[config.mk]
export PLATFORM = asap7
export DESIGN_NAME = slant_rdport_arbiter
export DESIGN_NICKNAME = d
export VERILOG_FILES = /design/src/rtl/slant_pkg.sv /design/src/rtl/slant_slot_wheel.sv /design/src/rtl/slant_rdport_arbiter.sv
export SDC_FILE = /design/constraint.sdc
export NUM_CORES = 1
export LEC_CHECK = 0
export ABC_AREA = 0
export BUFFER_PORTS_ARGS = -buffer_cell BUFx2_ASAP7_75t_R
export CAP_MARGIN = 10
export CORE_ASPECT_RATIO = 0.7
export CORE_MARGIN = 3
export CORE_UTILIZATION = 53
export CORNER = WC
export DETAILED_ROUTE_END_ITERATION = 6
export PLACE_DENSITY = 0.89
export SLEW_MARGIN = 5
export SYNTH_ARGS = -nofsm -noshare
export SYNTH_HDL_FRONTEND = slang
export SYNTH_SLANG_ARGS = --single-unit
export TNS_END_PERCENT = 50
[constraint.sdc]
# times in ps, capacitances in fF
create_clock -name Cclk -period 640 [get_ports Cclk]
set_clock_uncertainty 5 [all_clocks]
set_input_delay 160 -clock Cclk [delete_from_list [all_inputs] [get_ports Cclk]]
set_output_delay 160 -clock Cclk [all_outputs]
set_load 10 [all_outputs]
[src/rtl/slant_pkg.sv]
// rtl/slant_pkg.sv - shared constants and types for the slant read-port arbiter
// Purpose: slot phase encodings, requester tags and the slot-ownership lookup
//          used by slant_slot_wheel and slant_rdport_arbiter.
// Ports:   none (package).
package slant_pkg;

  localparam logic [2:0] PH_HDMI0 = 3'd0;
  localparam logic [2:0] PH_HDMI1 = 3'd1;
  localparam logic [2:0] PH_TX0   = 3'd2;
  localparam logic [2:0] PH_TX1   = 3'd3;
  localparam logic [2:0] PH_DBG   = 3'd4;
  localparam logic [2:0] PH_LAST  = 3'd4;

  // Tag carried alongside each read so the return stage knows who issued it.
  typedef enum logic [1:0] {
    TAG_NONE = 2'd0,
    TAG_HDMI = 2'd1,
    TAG_TX   = 2'd2,
    TAG_DBG  = 2'd3
  } tag_t;

  localparam int REQ_HDMI = 0;
  localparam int REQ_TX   = 1;
  localparam int REQ_DBG  = 2;
  localparam int NUM_REQ  = 3;

  // Owner of the slot at a given wheel phase.
  function automatic tag_t slot_owner(input logic [2:0] ph);
    tag_t own;
    case (ph)
      PH_HDMI0, PH_HDMI1: own = TAG_HDMI;
      PH_TX0, PH_TX1:     own = TAG_TX;
      PH_DBG:             own = TAG_DBG;
      default:            own = TAG_NONE;
    endcase
    return own;
  endfunction

endpackage

[src/rtl/slant_slot_wheel.sv]
// rtl/slant_slot_wheel.sv - 5-phase slot wheel and divided pixel clock
// Purpose: counts phase 0..4 every Cclk, restarts at 0 on phase_align and
//          produces a registered pix_clk that is high during phases 0 and 1.
// Ports:
//   Cclk        in   system clock
//   rstn        in   asynchronous active-low reset
//   phase_align in   force phase 0 on the next cycle
//   phase       out  current slot phase (0..4)
//   pix_clk     out  divided pixel clock, aligned with phase
module slant_slot_wheel
  import slant_pkg::*;
(
  input  logic       Cclk,
  input  logic       rstn,
  input  logic       phase_align,
  output logic [2:0] phase,
  output logic       pix_clk
);

  logic [2:0] phase_nxt;

  always_comb begin
    phase_nxt = (phase == PH_LAST) ? PH_HDMI0 : phase + 3'd1;
    if (phase_align) begin
      phase_nxt = PH_HDMI0;
    end
  end

  // pix_clk is decoded from the next phase so the registered copy lines up
  // with the phase it describes rather than lagging by one cycle.
  always_ff @(posedge Cclk or negedge rstn) begin
    if (!rstn) begin
      phase   <= PH_HDMI0;
      pix_clk <= 1'b0;
    end else begin
      phase   <= phase_nxt;
      pix_clk <= (phase_nxt == PH_HDMI0) || (phase_nxt == PH_HDMI1);
    end
  end

endmodule

[src/rtl/slant_rdport_arbiter.sv]
// rtl/slant_rdport_arbiter.sv - time-slot arbiter for the slant Y/C memory read port
// Purpose: shares one memory read port between HDMI scan-out, radio TX and
//          debug readback on a 5-cycle slot wheel; lends idle slots by fixed
//          priority, issues registered reads and returns tagged data.
// Ports:
//   Cclk, rstn                 clock, asynchronous active-low reset
//   arb_en                     0 blocks new grants; in-flight reads still return
//   phase_align                restart the slot wheel at phase 0
//   <x>_req/_addr              request and address (x = hdmi, tx, dbg)
//   <x>_gnt                    combinational grant
//   <x>_rvalid/_rdata          1-cycle return pulse and held read data
//   mem_en/mem_addr/mem_rdata  memory read port
//   pix_clk, phase             divided pixel clock and slot phase
//   borrow_cnt                 saturating count of slots lent to a non-owner
module slant_rdport_arbiter
  import slant_pkg::*;
#(
  parameter int ADDR_W   = 16,
  parameter int DATA_W   = 40,
  parameter int BORROW_W = 16
) (
  input  logic                Cclk,
  input  logic                rstn,
  input  logic                arb_en,
  input  logic                phase_align,
  input  logic                hdmi_req,
  input  logic [ADDR_W-1:0]   hdmi_addr,
  output logic                hdmi_gnt,
  output logic                hdmi_rvalid,
  output logic [DATA_W-1:0]   hdmi_rdata,
  input  logic                tx_req,
  input  logic [ADDR_W-1:0]   tx_addr,
  output logic                tx_gnt,
  output logic                tx_rvalid,
  output logic [DATA_W-1:0]   tx_rdata,
  input  logic                dbg_req,
  input  logic [ADDR_W-1:0]   dbg_addr,
  output logic                dbg_gnt,
  output logic                dbg_rvalid,
  output logic [DATA_W-1:0]   dbg_rdata,
  output logic                mem_en,
  output logic [ADDR_W-1:0]   mem_addr,
  input  logic [DATA_W-1:0]   mem_rdata,
  output logic                pix_clk,
  output logic [2:0]          phase,
  output logic [BORROW_W-1:0] borrow_cnt
);

  tag_t              owner;
  tag_t              win;
  logic              owner_req;
  logic [ADDR_W-1:0] win_addr;
  logic              borrowed;
  tag_t              issue_tag;

  slant_slot_wheel u_wheel (
    .Cclk        (Cclk),
    .rstn        (rstn),
    .phase_align (phase_align),
    .phase       (phase),
    .pix_clk     (pix_clk)
  );

  // Grant selection: owner first, otherwise lend by HDMI > TX > DBG.
  // Ownership follows the current phase even when phase_align is pulsed,
  // since the wheel only restarts on the following cycle.
  always_comb begin
    owner     = slot_owner(phase);
    win       = TAG_NONE;
    owner_req = 1'b0;
    case (owner)
      TAG_HDMI: owner_req = hdmi_req;
      TAG_TX:   owner_req = tx_req;
      TAG_DBG:  owner_req = dbg_req;
      default:  owner_req = 1'b0;
    endcase
    if (arb_en) begin
      if (owner_req) begin
        win = owner;
      end else if (hdmi_req) begin
        win = TAG_HDMI;
      end else if (tx_req) begin
        win = TAG_TX;
      end else if (dbg_req) begin
        win = TAG_DBG;
      end
    end
  end

  always_comb begin
    win_addr = '0;
    case (win)
      TAG_HDMI: win_addr = hdmi_addr;
      TAG_TX:   win_addr = tx_addr;
      TAG_DBG:  win_addr = dbg_addr;
      default:  win_addr = '0;
    endcase
  end

  assign hdmi_gnt = (win == TAG_HDMI);
  assign tx_gnt   = (win == TAG_TX);
  assign dbg_gnt  = (win == TAG_DBG);
  assign borrowed = (win != TAG_NONE) && (win != owner);

  // Issue stage: a grant is only raised with its req, so a grant is an accept.
  always_ff @(posedge Cclk or negedge rstn) begin
    if (!rstn) begin
      mem_en     <= 1'b0;
      mem_addr   <= '0;
      issue_tag  <= TAG_NONE;
      borrow_cnt <= '0;
    end else begin
      mem_en    <= (win != TAG_NONE);
      issue_tag <= win;
      if (win != TAG_NONE) begin
        mem_addr <= win_addr;
      end
      if (borrowed && (borrow_cnt != {BORROW_W{1'b1}})) begin
        borrow_cnt <= borrow_cnt + {{(BORROW_W-1){1'b0}}, 1'b1};
      end
    end
  end

  // Return stage: the memory data for the issued address is sampled at the
  // edge ending the mem_en cycle and routed by the tag that travelled with it.
  always_ff @(posedge Cclk or negedge rstn) begin
    if (!rstn) begin
      hdmi_rvalid <= 1'b0;
      tx_rvalid   <= 1'b0;
      dbg_rvalid  <= 1'b0;
      hdmi_rdata  <= '0;
      tx_rdata    <= '0;
      dbg_rdata   <= '0;
    end else begin
      hdmi_rvalid <= (issue_tag == TAG_HDMI);
      tx_rvalid   <= (issue_tag == TAG_TX);
      dbg_rvalid  <= (issue_tag == TAG_DBG);
      if (issue_tag == TAG_HDMI) begin
        hdmi_rdata <= mem_rdata;
      end
      if (issue_tag == TAG_TX) begin
        tx_rdata <= mem_rdata;
      end
      if (issue_tag == TAG_DBG) begin
        dbg_rdata <= mem_rdata;
      end
    end
  end

endmodule
[asap7_excerpts/config.mk]
# Some lines of asap7/config.mk
# The design's config.mk overrides what is set with ?=.
export DONT_USE_CELLS          = *x1p*_ASAP7* *xp*_ASAP7*
export DONT_USE_CELLS          += SDF* ICG*
export PLACE_DENSITY ?= 0.60
export MIN_ROUTING_LAYER       ?= M2
export MIN_CLK_ROUTING_LAYER   ?= M4
export MAX_ROUTING_LAYER       ?= M7
[asap7_excerpts/tech.lef]
# Some lines of asap7/lef/asap7_tech_1x_201209.lef
LAYER M2
  TYPE ROUTING ;
  DIRECTION HORIZONTAL ;
  WIDTH 0.018 ;
  PITCH 0.045 0.036 ;
END M2
LAYER M3
  TYPE ROUTING ;
  DIRECTION VERTICAL ;
  PITCH 0.036 ;
  WIDTH 0.018 ;
END M3
LAYER M4
  TYPE ROUTING ;
  DIRECTION HORIZONTAL ;
  PITCH 0.048 ;
  WIDTH 0.024 ;
END M4
LAYER M5
  TYPE ROUTING ;
  DIRECTION VERTICAL ;
  PITCH 0.048 ;
  WIDTH 0.024 ;
END M5
LAYER M6
  TYPE ROUTING ;
  DIRECTION HORIZONTAL ;
  PITCH 0.064 ;
  WIDTH 0.032 ;
END M6
LAYER M7
  TYPE ROUTING ;
  DIRECTION VERTICAL ;
  PITCH 0.064 ;
  WIDTH 0.032 ;
  TYPE ROUTING ;
  DIRECTION VERTICAL ;
END M7
# Some lines of asap7/lef/asap7sc7p5t_28_R_1x_220121a.lef
SITE asap7sc7p5t
  CLASS CORE ;
  SIZE 0.054 BY 0.270 ;
END asap7sc7p5t
[asap7_excerpts/setRC.tcl]
# Some lines of asap7/setRC.tcl
# kohm/um and fF/um, for estimates until the routed wires are extracted.
set_layer_rc -layer M2 -resistance 4.62311E-02 -capacitance 1.84542E-01
set_layer_rc -layer M3 -resistance 3.63251E-02 -capacitance 1.53955E-01
set_layer_rc -layer M4 -resistance 2.03083E-02 -capacitance 1.89434E-01
set_layer_rc -layer M5 -resistance 1.93005E-02 -capacitance 1.71593E-01
set_layer_rc -layer M6 -resistance 1.18619E-02 -capacitance 1.76146E-01
set_layer_rc -layer M7 -resistance 1.25311E-02 -capacitance 1.47030E-01
set_wire_rc -signal -resistance 3.23151E-02 -capacitance 1.73323E-01
set_wire_rc -clock -resistance 5.13971E-02 -capacitance 1.44549E-01
[asap7_excerpts/cells.lib]
/* Excerpt of the cell library that the flow read, with its values unchanged. Cells: for some kinds
   of gate, the type with the most instances after synthesis of the first run. Some cells of the
   worst setup path after layout of the first run are included. Some of that path's arcs have their
   delay table, with only the index points near the path's slews and loads. Of an arc's conditions,
   only those that set its delay on the path are kept. All files have the units and conditions of
   the first. Other cells, attributes and tables are omitted. */
/* asap7/lib/NLDM/asap7sc7p5t_AO_RVT_SS_nldm_211120.lib.gz */
library (asap7sc7p5t_AO_RVT_SS_nldm_211120) {
  delay_model : table_lookup;
  capacitive_load_unit (1,ff);
  leakage_power_unit : "1pW";
  time_unit : "1ps";
  voltage_unit : "1V";
  nom_temperature : 100;
  nom_voltage : 0.63;
  operating_conditions (PVT_0P63V_100C) {
    process : 1;
    temperature : 100;
    voltage : 0.63;
  }
  lu_table_template (delay_template_7x7_x1) {
    variable_1 : input_net_transition;
    variable_2 : total_output_net_capacitance;
  }
  cell (AO21x1_ASAP7_75t_R) {
    area : 0.08748;
    leakage_power () {
      value : 1595.57;
    }
    pin (Y) {
      direction : output;
      function : "(A1 * A2) + (B)";
    }
    pin (A1) {
      direction : input;
      capacitance : 0.514506;
    }
    pin (A2) {
      direction : input;
      capacitance : 0.528252;
    }
    pin (B) {
      direction : input;
      capacitance : 0.529141;
    }
  }
  cell (AO32x1_ASAP7_75t_R) {
    area : 0.11664;
    pin (Y) {
      direction : output;
      function : "(A1 * A2 * A3) + (B1 * B2)";
      timing () {
        related_pin : "A3";
        timing_sense : positive_unate;
        timing_type : combinational;
        when : "(A1 * A2 * B1 * !B2)";
        cell_fall (delay_template_7x7_x1) {
          index_1 ("10, 20, 40");
          index_2 ("2.88, 5.76");
          values ( \
            "59.9809, 75.2034", \
            "62.5539, 77.7741", \
            "67.57, 82.8114" \
          );
        }
      }
    }
    pin (A1) {
      direction : input;
      capacitance : 0.466978;
    }
    pin (A2) {
      direction : input;
      capacitance : 0.382854;
    }
    pin (A3) {
      direction : input;
      capacitance : 0.431154;
    }
    pin (B1) {
      direction : input;
      capacitance : 0.415392;
    }
    pin (B2) {
      direction : input;
      capacitance : 0.373094;
    }
  }
}
/* asap7/lib/NLDM/asap7sc7p5t_INVBUF_RVT_SS_nldm_220122.lib.gz */
library (asap7sc7p5t_INVBUF_RVT_SS_nldm_211120) {
  lu_table_template (delay_template_7x7_x1) {
    variable_1 : input_net_transition;
    variable_2 : total_output_net_capacitance;
  }
  cell (BUFx2_ASAP7_75t_R) {
    area : 0.0729;
    leakage_power () {
      value : 1885.9;
    }
    pin (Y) {
      direction : output;
      function : "A";
    }
    pin (A) {
      direction : input;
      capacitance : 0.5065;
    }
  }
  cell (BUFx3_ASAP7_75t_R) {
    area : 0.08748;
    pin (Y) {
      direction : output;
      function : "A";
      timing () {
        related_pin : "A";
        timing_sense : positive_unate;
        timing_type : combinational;
        cell_fall (delay_template_7x7_x1) {
          index_1 ("20, 40, 80, 160");
          index_2 ("1.44, 2.88");
          values ( \
            "30.0864, 33.4763", \
            "37.0392, 40.4033", \
            "47.6339, 51.3206", \
            "61.529, 65.5229" \
          );
        }
      }
    }
    pin (A) {
      direction : input;
      capacitance : 0.587707;
    }
  }
  cell (BUFx6f_ASAP7_75t_R) {
    area : 0.1458;
    pin (Y) {
      direction : output;
      function : "A";
      timing () {
        related_pin : "A";
        timing_sense : positive_unate;
        timing_type : combinational;
        cell_fall (delay_template_7x7_x1) {
          index_1 ("20, 40");
          index_2 ("5.76, 11.52");
          values ( \
            "32.1925, 37.8381", \
            "39.0962, 44.7122" \
          );
        }
      }
    }
    pin (A) {
      direction : input;
      capacitance : 1.11924;
    }
  }
  cell (INVx1_ASAP7_75t_R) {
    area : 0.04374;
    leakage_power () {
      value : 707.158;
    }
    pin (Y) {
      direction : output;
      function : "!A";
    }
    pin (A) {
      direction : input;
      capacitance : 0.578766;
    }
  }
}
/* asap7/lib/NLDM/asap7sc7p5t_OA_RVT_SS_nldm_211120.lib.gz */
library (asap7sc7p5t_OA_RVT_SS_nldm_211120) {
  lu_table_template (delay_template_7x7_x1) {
    variable_1 : input_net_transition;
    variable_2 : total_output_net_capacitance;
  }
  cell (OAI21x1_ASAP7_75t_R) {
    area : 0.11664;
    pin (Y) {
      direction : output;
      function : "(!A1 * !A2) + (!B)";
      timing () {
        related_pin : "A1";
        timing_sense : negative_unate;
        timing_type : combinational;
        cell_rise (delay_template_7x7_x1) {
          index_1 ("40, 80");
          index_2 ("0.72, 1.44, 2.88");
          values ( \
            "24.8917, 30.4295, 39.6214", \
            "31.8561, 39.0261, 51.4414" \
          );
        }
      }
    }
    pin (A1) {
      direction : input;
      capacitance : 1.02824;
    }
    pin (A2) {
      direction : input;
      capacitance : 0.874367;
    }
    pin (B) {
      direction : input;
      capacitance : 1.16756;
    }
  }
}
/* asap7/lib/NLDM/asap7sc7p5t_SEQ_RVT_SS_nldm_220123.lib */
library (asap7sc7p5t_SEQ_RVT_SS_nldm_220123) {
  lu_table_template (delay_template_7x7) {
    variable_1 : input_net_transition;
    variable_2 : total_output_net_capacitance;
  }
  cell (DFFASRHQNx1_ASAP7_75t_R) {
    area : 0.37908;
    leakage_power () {
      value : 4004.39;
    }
    pin (QN) {
      direction : output;
      function : "IQN";
      timing () {
        related_pin : "CLK";
        timing_sense : non_unate;
        timing_type : rising_edge;
        cell_fall (delay_template_7x7) {
          index_1 ("10, 20, 40");
          index_2 ("2.88, 5.76");
          values ( \
            "105.75, 126.286", \
            "109.433, 129.978", \
            "116.347, 136.878" \
          );
        }
      }
    }
    pin (CLK) {
      direction : input;
      capacitance : 0.433982;
    }
    pin (D) {
      direction : input;
      capacitance : 0.527811;
    }
    pin (RESETN) {
      direction : input;
      capacitance : 0.704025;
    }
    pin (SETN) {
      direction : input;
      capacitance : 1.02641;
    }
    ff (IQN,IQNN) {
      clear : "!SETN";
      clocked_on : "CLK";
      next_state : "!D";
      preset : "!RESETN";
    }
  }
}
/* asap7/lib/NLDM/asap7sc7p5t_SIMPLE_RVT_SS_nldm_211120.lib.gz */
library (asap7sc7p5t_SIMPLE_RVT_SS_nldm_211120) {
  lu_table_template (delay_template_7x7_x1) {
    variable_1 : input_net_transition;
    variable_2 : total_output_net_capacitance;
  }
  cell (NOR2x1_ASAP7_75t_R) {
    area : 0.08748;
    leakage_power () {
      value : 1352.53;
    }
    pin (Y) {
      direction : output;
      function : "(!A * !B)";
      timing () {
        related_pin : "A";
        timing_sense : negative_unate;
        timing_type : combinational;
        cell_fall (delay_template_7x7_x1) {
          index_1 ("40, 80");
          index_2 ("0.72, 1.44, 2.88");
          values ( \
            "23.6587, 28.3449, 35.9602", \
            "32.5823, 38.8807, 49.1963" \
          );
        }
      }
    }
    pin (A) {
      direction : input;
      capacitance : 0.940205;
    }
    pin (B) {
      direction : input;
      capacitance : 0.955654;
    }
  }
}
---- The excerpt's cells in the synthesized netlist of the first run ----
cells by type
  library cell                   number  area (µm²)
  INVx1                          169     7.392
  DFFASRHQNx1                    162     61.411
  AO21x1                         134     11.722
  NOR2x1                         126     11.022
  BUFx2                          31      2.260
  BUFx6f                         4       0.583
  OAI21x1                        2       0.233
  BUFx3                          2       0.175
  AO32x1                         1       0.117
  types not in the excerpt (26)  97      12.247
  all cells                      728     107.163

---- Worst setup path after layout of the first run, arc by arc ----
Extracted parasitics: loads include the wires, and delays are computed at the effective capacitance, not at the whole load.
start of the path
  kind .................................... reg2out
  launch clock arrival .................... 123.8 ps
arcs
  library cell  arc      edge in and out  wire delay to the input (ps)  input slew (ps)  fanout  load (fF)  cell delay (ps)
  DFFASRHQNx1   CLK->QN  rise->fall       0.0                           25.6             2       3.57       116.0
  BUFx3         A->Y     fall->fall       0.4                           68.3             3       2.09       46.1
  AO32x1        A3->Y    fall->fall       0.2                           16.9             4       3.44       64.6
  OAI21x1       A1->Y    fall->rise       0.2                           45.9             4       2.80       40.8
  NOR2x1        A->Y     rise->fall       0.2                           56.1             2       2.27       37.5
  BUFx6f        A->Y     fall->fall       0.4                           39.4             1       10.57      42.8
end of the path
  arrival ................................. 474.4 ps
  data required time ...................... 475.0 ps
  slack ................................... 0.6 ps

==> metrics, run 1 <==
status=completed; Switching Share=about half; area of the core region=197 um2; fraction of layout instances using a drive strength above 1=31.4%; grt total ovfl=0; max-capacitance violation count=0; pin count of the biggest net entering global routing=between 80 and 90; post-detailed-placement half-perimeter wirelength=2.33 mm; average via count per standard cell=~6.4; worst hold path cell count=2; post-detailed-route count of antenna-violating nets=0; Least-Margin Pin Slew=roughly 250 ps; part of the Yosys area used for sequential elements=approximately 57%; CTS clock-pin slew for the worst setup and hold paths=about 26 ps; area of the die=roughly 410 um2; Placed Instances=1206; cell taking the most area after synthesis=DFFASRHQNx1_ASAP7_75t_R; iteration-0 DRC count of the detailed router=around 250; setup violation total in the final timing report=0; count of H-tree levels built during CTS=4; worst setup margin=~0.59 ps; n_diodes=0; root buf cell=BUFx4_ASAP7_75t_R; routed via count=7980; Die Ht=roughly 18 um; final worst path period share=around 100%; WL M4=between 600 and 700 um; power share of the sequential group=between 30% and 40%; width of the chip=23.0 um; Overall Global Routing Usage=approximately 8.4%; relative max-transition margin=between 20 and 25%; Fillers=960; cell with the most instances after synthesis=INVx1_ASAP7_75t_R; highest net fanout along the worst path=4; P_int=approximately 0.52 mW; r2r worst-path depth=6; wire length of the first global-routing pass=around 4.3 mm; I/O pin total=258; YS warnings=1; Initial Utilization=between 50% and 60%; worst skew pair latency=~130 ps; Final Hold Violating Endpoints=0; worst vdd ir=approximately 3.3 mV; power per cell area=roughly 7000 mW/mm2; Core Rows=43; portion of total power attributed to combinational logic=roughly 47%; Post-Synthesis Cells=around 730; RR Startpoint=borrow_cnt[1]; total routed wirelength=a little under 3 mm; Hold Slack=roughly 46 ps; worst endpoint data arrival time=approximately 470 ps; area of the multi-input gates=~35 um2; worst endpoint required time=between 400 and 500 ps; Switching Power=around 0.49 mW; most frequent cells after synthesis=INVx1_ASAP7_75t_R (169), DFFASRHQNx1_ASAP7_75t_R (162), AO21x1_ASAP7_75t_R (134); number of buffers added on ports=around 260; type of the most critical hold path=in2reg; area taken by flip-flops and latches=~61 um2; Async S/R FF share, synth=100%; routed wire length on M3=1.20 mm; critical path endpoint category=output pin; Synth Cell Area=107 um2; worst setup slack before clock tree synthesis=between 40 and 50 ps; count of pins over their slew limit=0; Clock power frac=between 20% and 30%; Setup Crit Path Kind=reg2out; count of distinct cell types in the synthesized netlist=35; CTS buffer count=17; highest attainable clock frequency=approximately 1.6 GHz; Placer Congestion=between 0.5 and 0.6; setup repair after global routing missed its margin=true; launching element type of the critical path=register; total power draw=1.01 mW; hold-fix buffers at CTS=0; Area contributors post-synth=DFFASRHQNx1_ASAP7_75t_R (57%), AO21x1_ASAP7_75t_R (11%), NOR2x1_ASAP7_75t_R (10%); drc violations=0; most used flip-flop cell after synthesis=DFFASRHQNx1_ASAP7_75t_R; CTS sink cnt=162; clock period minus final worst setup slack=roughly 640 ps; Bufs on Longest Clock Path=2; number of global-route vias before repair=between 7000 and 8000; leakage power total=roughly 1300 nW; sum of negative setup slack=0 ps; Mean Syn Cell Area=0.147 um2; area share of the leading cell type in the synthesized netlist=between 50% and 60%; Cell Count, Final, Fillers Out=roughly 1200; launch point of the critical path=u_wheel.phase[2]; CTS tree=built; length of routed wiring on M2=roughly 920 um; Seq cells post-synth=162; post-synthesis to final-layout area growth=31.5%; first-pass iteration count of the detailed router=4; origin of the worst min-delay path=phase_align; Final nets=between 1000 and 1500; detailed-route wire length per cell=about 2.4 um
stage by stage:
step | area [um2] | util [%]
finish | 141 | 71.6
global route | 141 | 71.6
CTS | 140 | 71.3
detailed placement | 133 | 67.7
global placement | 133 | 67.7
floorplan | 114 | -
logic make-up after synthesis:
kind of cell / count (synthesis) / synth area share [%]
compound gates: 178 / 16.4
xor+xnor: 14 / 2.26
buf+inv: 210 / 10.2
flops: 162 / 57.3
other cells: 1 / 0.0408
simple gates: 163 / 13.8
flip-flops by register name, summed over array words and instances (netlist names):
name and count:
hdmi_rvalid 1, mem_en 1, u_wheel.phase 3, borrow_cnt 16, issue_tag 2, hdmi_rdata 40
u_wheel.pix_clk 1, dbg_rdata 40, dbg_rvalid 1, mem_addr 16, tx_rvalid 1, tx_rdata 40
worst max-delay path: stages (launching register included):
cell,delay (ps)
DFFASRHQNx1_ASAP7_75t_R,116
BUFx3_ASAP7_75t_R,46
AO32x1_ASAP7_75t_R,65
OAI21x1_ASAP7_75t_R,41
NOR2x1_ASAP7_75t_R,37
BUFx6f_ASAP7_75t_R,43
timing repair:
action                     in CTS  in global routing
resized for setup               6                  5
pin swaps                       2                  5
setup buffers                   3                  6
setup endpoints to repair       3                  3
path summary, 6_finish.rpt:
kind                                     to  slack [ps]
max reg2reg                   borrow_cnt[6]          98
max                                  tx_gnt         0.6
min in group asynchronous     hdmi_rdata[4]          49
min reg2reg                   borrow_cnt[2]          86
min                        u_wheel.phase[1]          46
max in group asynchronous      dbg_rdata[7]         412
per-layer routing:
layer	vias up	global-route usage, %
M1	2924	-
M2	4199	16.8
M3	703	14.1
M4	138	8.00
M5	12	2.93
M6	4	0
M7	-	0
placed cells by master, fill, tap and decap left out, types with 4 or more instances in the layout:
cell / n
BUFx3_ASAP7_75t_R: 5
AND4x2_ASAP7_75t_R: 5
OA211x2_ASAP7_75t_R: 6
DFFASRHQNx1_ASAP7_75t_R: 162
AO222x2_ASAP7_75t_R: 13
BUFx2_ASAP7_75t_R: 266
OA21x2_ASAP7_75t_R: 11
AO21x2_ASAP7_75t_R: 4
TIEHIx1_ASAP7_75t_R: 162
INVx4_ASAP7_75t_R: 4
BUFx6f_ASAP7_75t_R: 6
XNOR2x1_ASAP7_75t_R: 12
OR4x1_ASAP7_75t_R: 5
INVx1_ASAP7_75t_R: 169
NAND2x1_ASAP7_75t_R: 4
AO21x1_ASAP7_75t_R: 134
CKINVDCx5p33_ASAP7_75t_R: 5
AND3x2_ASAP7_75t_R: 5
BUFx10_ASAP7_75t_R: 16
NOR2x1_ASAP7_75t_R: 126
OR3x1_ASAP7_75t_R: 7
power groups by stage:
stage	clock, mW	combinational [mW]	sequential, mW
after floorplan	0	0.373	0.329
after global placement	0	0.472	0.334
after detailed placement	0	0.477	0.336
after CTS	0.204	0.479	0.332
after global routing	0.213	0.493	0.335
final	0.203	0.476	0.332
final cells by class:
type	count	share of cell area [%]
Clock inverter	15	2.35
Tie cell	162	5.03
Sequential cell	162	43.6
Multi-Input combinational cell	355	24.7
Timing Repair Buffer	278	14.8
Clock buffer	17	2.39
Inverter	172	5.42
Tap cell	86	1.78
No activity file was read; power rests on OpenSTA's default activity.
==> inputs of run 2 (changes only) <==
- MAX_ROUTING_LAYER: default -> M5
==> run 2 against run 1 <==
Net effect:
- first-iteration DRC count fell by 3.6%
- largest power group unchanged
- global-route usage grew 2.3 points
- die area unchanged
- critical endpoint unchanged
==> metrics, run 2 (synthesis results as in run 1) <==
Bufs on Longest Clock Path=2; final non-filler cell area=140 um2; worst hold path cell count=2; total routed wirelength=roughly 2.9 mm; I/O pin total=between 200 and 300; area of the core region=197 um2; count of pins over their slew limit=0; number of global-route vias before repair=between 7000 and 8000; final worst path period share=between 90% and 100%; Final Hold Violating Endpoints=0; commonest cells after routing, fill and taps aside=BUFx2_ASAP7_75t_R (267), INVx1_ASAP7_75t_R (169), DFFASRHQNx1_ASAP7_75t_R (162), TIEHIx1_ASAP7_75t_R (162), AO21x1_ASAP7_75t_R (134); average via count per standard cell=around 6.3; Overall Global Routing Usage=a little over a tenth; area of the die=just over 400 um2; type of the most critical hold path=in2reg; post-detailed-route count of antenna-violating nets=0; Final nets=1244; Least-Margin Pin Slew=between 200 and 300 ps; delay of the slowest cell on the worst path=~110 ps; cell with the biggest individual delay on the critical path=DFFASRHQNx1_ASAP7_75t_R; worst vdd ir=about 3.1 mV; post-place instance area=~130 um2; total power draw=roughly 1.0 mW; Setup Crit Path Kind=reg2out; root buf cell=BUFx4_ASAP7_75t_R; category of cells accounting for the largest share of critical-path delay=flip-flops; status=completed; grt total ovfl=0; n_diodes=0; count of H-tree levels built during CTS=4; max-capacitance violation count=0; highest attainable clock frequency=roughly 1.6 GHz; relative max-transition margin=between 10% and 20%; width of the chip=roughly 23 um; fraction of layout instances using a drive strength above 1=approximately a third; wire length of the first global-routing pass=~4.2 mm; CTS tree=built; ordered cell list for the critical path=BUFx3, AO32x1, OAI21x1, NOR2x1, BUFx6f; launching element type of the critical path=register; iteration-0 DRC count of the detailed router=between 200 and 250; routed via count=approximately 7900; WP depth=5; Core Rows=43; worst endpoint data arrival time=472 ps; detailed-route wire length per cell=between 2 and 2.5 um; Initial Utilization=~54%; Placer Congestion=roughly 0.63; CTS buffer count=17; leakage power total=1270 nW; worst endpoint required time=~480 ps; r2r worst-path depth=6; setup violation total in the final timing report=0; number of buffers added on ports=257; critical path endpoint category=output pin; post-synthesis to final-layout area growth=30.6%; drc violations=0; Die Ht=between 15 and 20 um; clock period minus final worst setup slack=637 ps; pin count of the biggest net entering global routing=86; Top Registers=dbg_rdata (40), hdmi_rdata (40), tx_rdata (40); worst skew pair latency=126 ps; most common library cell in the layout ignoring fill and taps=BUFx2_ASAP7_75t_R; power per cell area=roughly 7200 mW/mm2; CTS clock-pin slew for the worst setup and hold paths=roughly 25 ps; CTS sink cnt=about 160; Hold Slack=approximately 46 ps; first-pass iteration count of the detailed router=4; post-detailed-placement half-perimeter wirelength=2.28 mm; highest net fanout along the worst path=4; setup repair after global routing missed its margin=true; WP buf/inv=2
==> run 2: final timing paths <==
check / startpoint / end / slack (ps)
min reg2reg: borrow_cnt[3] / borrow_cnt[3] / 88
max reg2reg: borrow_cnt[1] / borrow_cnt[10] / 110
min: phase_align / u_wheel.phase[1] / 46
min in group asynchronous: rstn / tx_rdata[4] / 48
max in group asynchronous: rstn / hdmi_rdata[26] / 382
max: u_wheel.phase[2] / tx_gnt / 3
==> run 2: area by class of cell <==
| cell class | instances | area [um2] |
|---|---|---|
| clock inverter | 14 | 2.06 |
| fill | 993 | 56.9 |
| tap | 86 | 2.51 |
| sequential | 162 | 61.4 |
| multi-input combinational | 355 | 34.9 |
| clock buffer | 18 | 3.57 |
| inverter | 172 | 7.64 |
| tie | 162 | 7.09 |
| timing repair buffer | 279 | 20.9 |
==> run 2: power by group <==
group          internal [mW]  total, mW  switching (mW)
Sequential             0.284      0.332          0.0475
Clock                  0.102      0.201          0.0984
Combinational          0.137      0.476           0.338
Total                  0.524       1.01           0.483
==> run 2: timing repair <==
item | in CTS | in global routing
setup buffers | 3 | 7
hold buffers | 0 | 0
pin swaps | 1 | 5
gates resized for setup | 5 | 6
endpoints found under the setup margin | 3 | 3
hold endpoints to repair | 0 | 0
==> run 2: through the flow <==
step | setup TNS (ps) | instances | utilization (%) | setup WS (ps)
floorplan | 0 | 889 | - | 76.2
CTS | -5.12 | 1241 | 70.8 | -2.68
finish | 0 | 1248 | 71.1 | 2.89
global route | -12.6 | 1248 | 71.1 | -10.4
global placement | 0 | 1206 | 67.7 | 45.2
detailed placement | 0 | 1206 | 67.7 | 42.6
==> run 2: layer usage <==
layer | track usage [%] | wire length, um | up-vias
M7 | - | 0 | -
M6 | - | 0 | 0
M5 | 2.50 | 150 | 0
M4 | 6.90 | 548 | 132
M3 | 14.0 | 1210 | 676
M2 | 17.4 | 989 | 4157
M1 | - | - | 2929
==> inputs of run 3 (changes only) <==
- PLACE_DENSITY: 0.89 -> 0.91
==> run 3 against run 2 <==
Net effect:
- clock power increased by 2%
- power increased by 0.55%
- final cell count about the same
- critical path type unchanged
- fmax decreased by 0.21%
- combinational power about the same
- largest power group unchanged
- final area increased by 0.47%
- global-route usage increased by 0.29 points
- highest routed layer unchanged
==> metrics, run 3 (synthesis results as in run 1) <==
slack of the worst reg-to-reg path=a little under 100 ps; average via count per standard cell=6.34; Final nets=1245; worst skew pair latency=around 120 ps; critical path endpoint category=output pin; count of H-tree levels built during CTS=4; total routed wirelength=between 2 and 3 mm; launching element type of the critical path=register; type of the most critical hold path=in2async; worst endpoint required time=475 ps; final worst path period share=between 90 and 100%; post-detailed-route count of antenna-violating nets=0; I/O pin total=~260; highest attainable clock frequency=~1.6 GHz; Overall Global Routing Usage=11.0%; number of global-route vias before repair=between 7000 and 8000; CTS buffer count=17; routed via count=between 7000 and 8000; CTS clock-pin slew for the worst setup and hold paths=around 26 ps; number of buffers added on ports=roughly 260; Top Registers=dbg_rdata (40), hdmi_rdata (40), tx_rdata (40); Setup Crit Path Kind=reg2out; worst vdd ir=3.13 mV; delay of the slowest cell on the worst path=roughly 120 ps; Core Rows=43; highest routed layer=M5; Initial Utilization=a little over half; portion of total power attributed to combinational logic=46.9%; worst endpoint data arrival time=between 400 and 500 ps; count of pins over their slew limit=0; fraction of layout instances using a drive strength above 1=about a third; length of routed wiring on M2=approximately 980 um; highest net fanout along the worst path=4; Hold Slack=roughly 42 ps; cell with the biggest individual delay on the critical path=DFFASRHQNx1_ASAP7_75t_R; Final Hold Violating Endpoints=0; setup repair after global routing missed its margin=true; end-of-flow core utilization=~70%; commonest cells after routing, fill and taps aside=BUFx2_ASAP7_75t_R (267), INVx1_ASAP7_75t_R (169), DFFASRHQNx1_ASAP7_75t_R (162), TIEHIx1_ASAP7_75t_R (162), AO21x1_ASAP7_75t_R (134); grt total ovfl=0; WL M4=around 540 um; end of the worst register-to-register path=borrow_cnt[6]; routed wire length on M3=roughly 1.3 mm; area of the die=around 410 um2; CTS tree=built; most common library cell in the layout ignoring fill and taps=BUFx2_ASAP7_75t_R; Die Ht=between 15 and 20 um; status=completed; root buf cell=BUFx4_ASAP7_75t_R; relative max-transition margin=between 15 and 20%; ordered cell list for the critical path=BUFx3, AO32x1, OAI21x1, NOR2x1, BUFx6f; RR Startpoint=borrow_cnt[1]; CTS sink cnt=around 160; pin count of the biggest net entering global routing=86; Least-Margin Pin Slew=~260 ps; Clock power frac=between 20% and 30%; setup violation total in the final timing report=0; iteration-0 DRC count of the detailed router=slightly below 200; total power draw=around 1.0 mW; Placer Congestion=~0.65; drc violations=0; area of the core region=197 um2; wire length of the first global-routing pass=approximately 4.4 mm; r2r worst-path depth=6; n_diodes=0; max-capacitance violation count=0; post-synthesis to final-layout area growth=31.3%; sum of negative setup slack=0 ps; clock period minus final worst setup slack=between 600 and 700 ps; power share of the sequential group=32.7%; first-pass iteration count of the detailed router=4; post-detailed-placement half-perimeter wirelength=2.32 mm; power per cell area=around 7200 mW/mm2; width of the chip=approximately 23 um; Switching Share=between 40% and 50%; detailed-route wire length per cell=approximately 2.3 um; leakage power total=1280 nW; Switching Power=0.485 mW; Bufs on Longest Clock Path=2; P_int=between 0.5 and 0.6 mW
-- run 3: critical path: cells and delay by family (launching register included) --
kind                   cells  cell delay (ps)
AOI/OAI and AO/OA          2              108
and+or+nand+nor            1               35
buffers and inverters      2               88
DFF                        1              115
-- run 3: metrics by stage --
stage | area, um2 | worst slack (ps) | std cells
floorplan | 114 | 76.2 | 889
global placement | 133 | 44.9 | 1208
detailed placement | 133 | 41.6 | 1208
CTS | 140 | -4.26 | 1243
global route | 141 | -8.92 | 1249
finish | 141 | 1.57 | 1249
-- run 3: worst max-delay path by stage --
stage                                 from       end  slack, ps  depth (start not counted)
final                     u_wheel.phase[2]    tx_gnt          2                          5
after CTS                 u_wheel.phase[2]    tx_gnt         -4                          5
after global placement              tx_req  hdmi_gnt         45                          7
after floorplan                     tx_req    tx_gnt         76                          6
after global routing      u_wheel.phase[2]  hdmi_gnt         -9                          6
after detailed placement            tx_req  hdmi_gnt         42                          7
-- run 3: power groups by stage --
stage                     clock, mW  sequential, mW  combinational (mW)
after floorplan                   0           0.329               0.373
after global placement            0           0.334               0.472
after detailed placement          0           0.336               0.476
after CTS                     0.208           0.332               0.479
after global routing          0.216           0.336               0.493
final                         0.206           0.332               0.476
-- run 3: layer usage --
metal,GRT usage (%),vias to the layer above
M1,-,2933
M7,-,-
M4,6.25,131
M2,17.6,4177
M5,2.62,0
M6,-,0
M3,15.2,679
-- run 3: cell type report --
class,count,area [um2]
Tie cell,162,7.09
Inverter,172,7.64
Timing Repair Buffer,280,21.0
Tap cell,86,2.51
Fill cell,977,56.2
Clock inverter,13,2.48
Multi-Input combinational cell,355,34.8
Sequential cell,162,61.4
Clock buffer,19,3.75
-- run 3: timing repair --
| action | 4_1_cts | 5_1_grt |
|---|---|---|
| pin swaps | 1 | 6 |
| hold buffers | 0 | 0 |
| setup buffers | 3 | 6 |
| resized for setup | 6 | 5 |
| setup endpoints to repair | 3 | 3 |
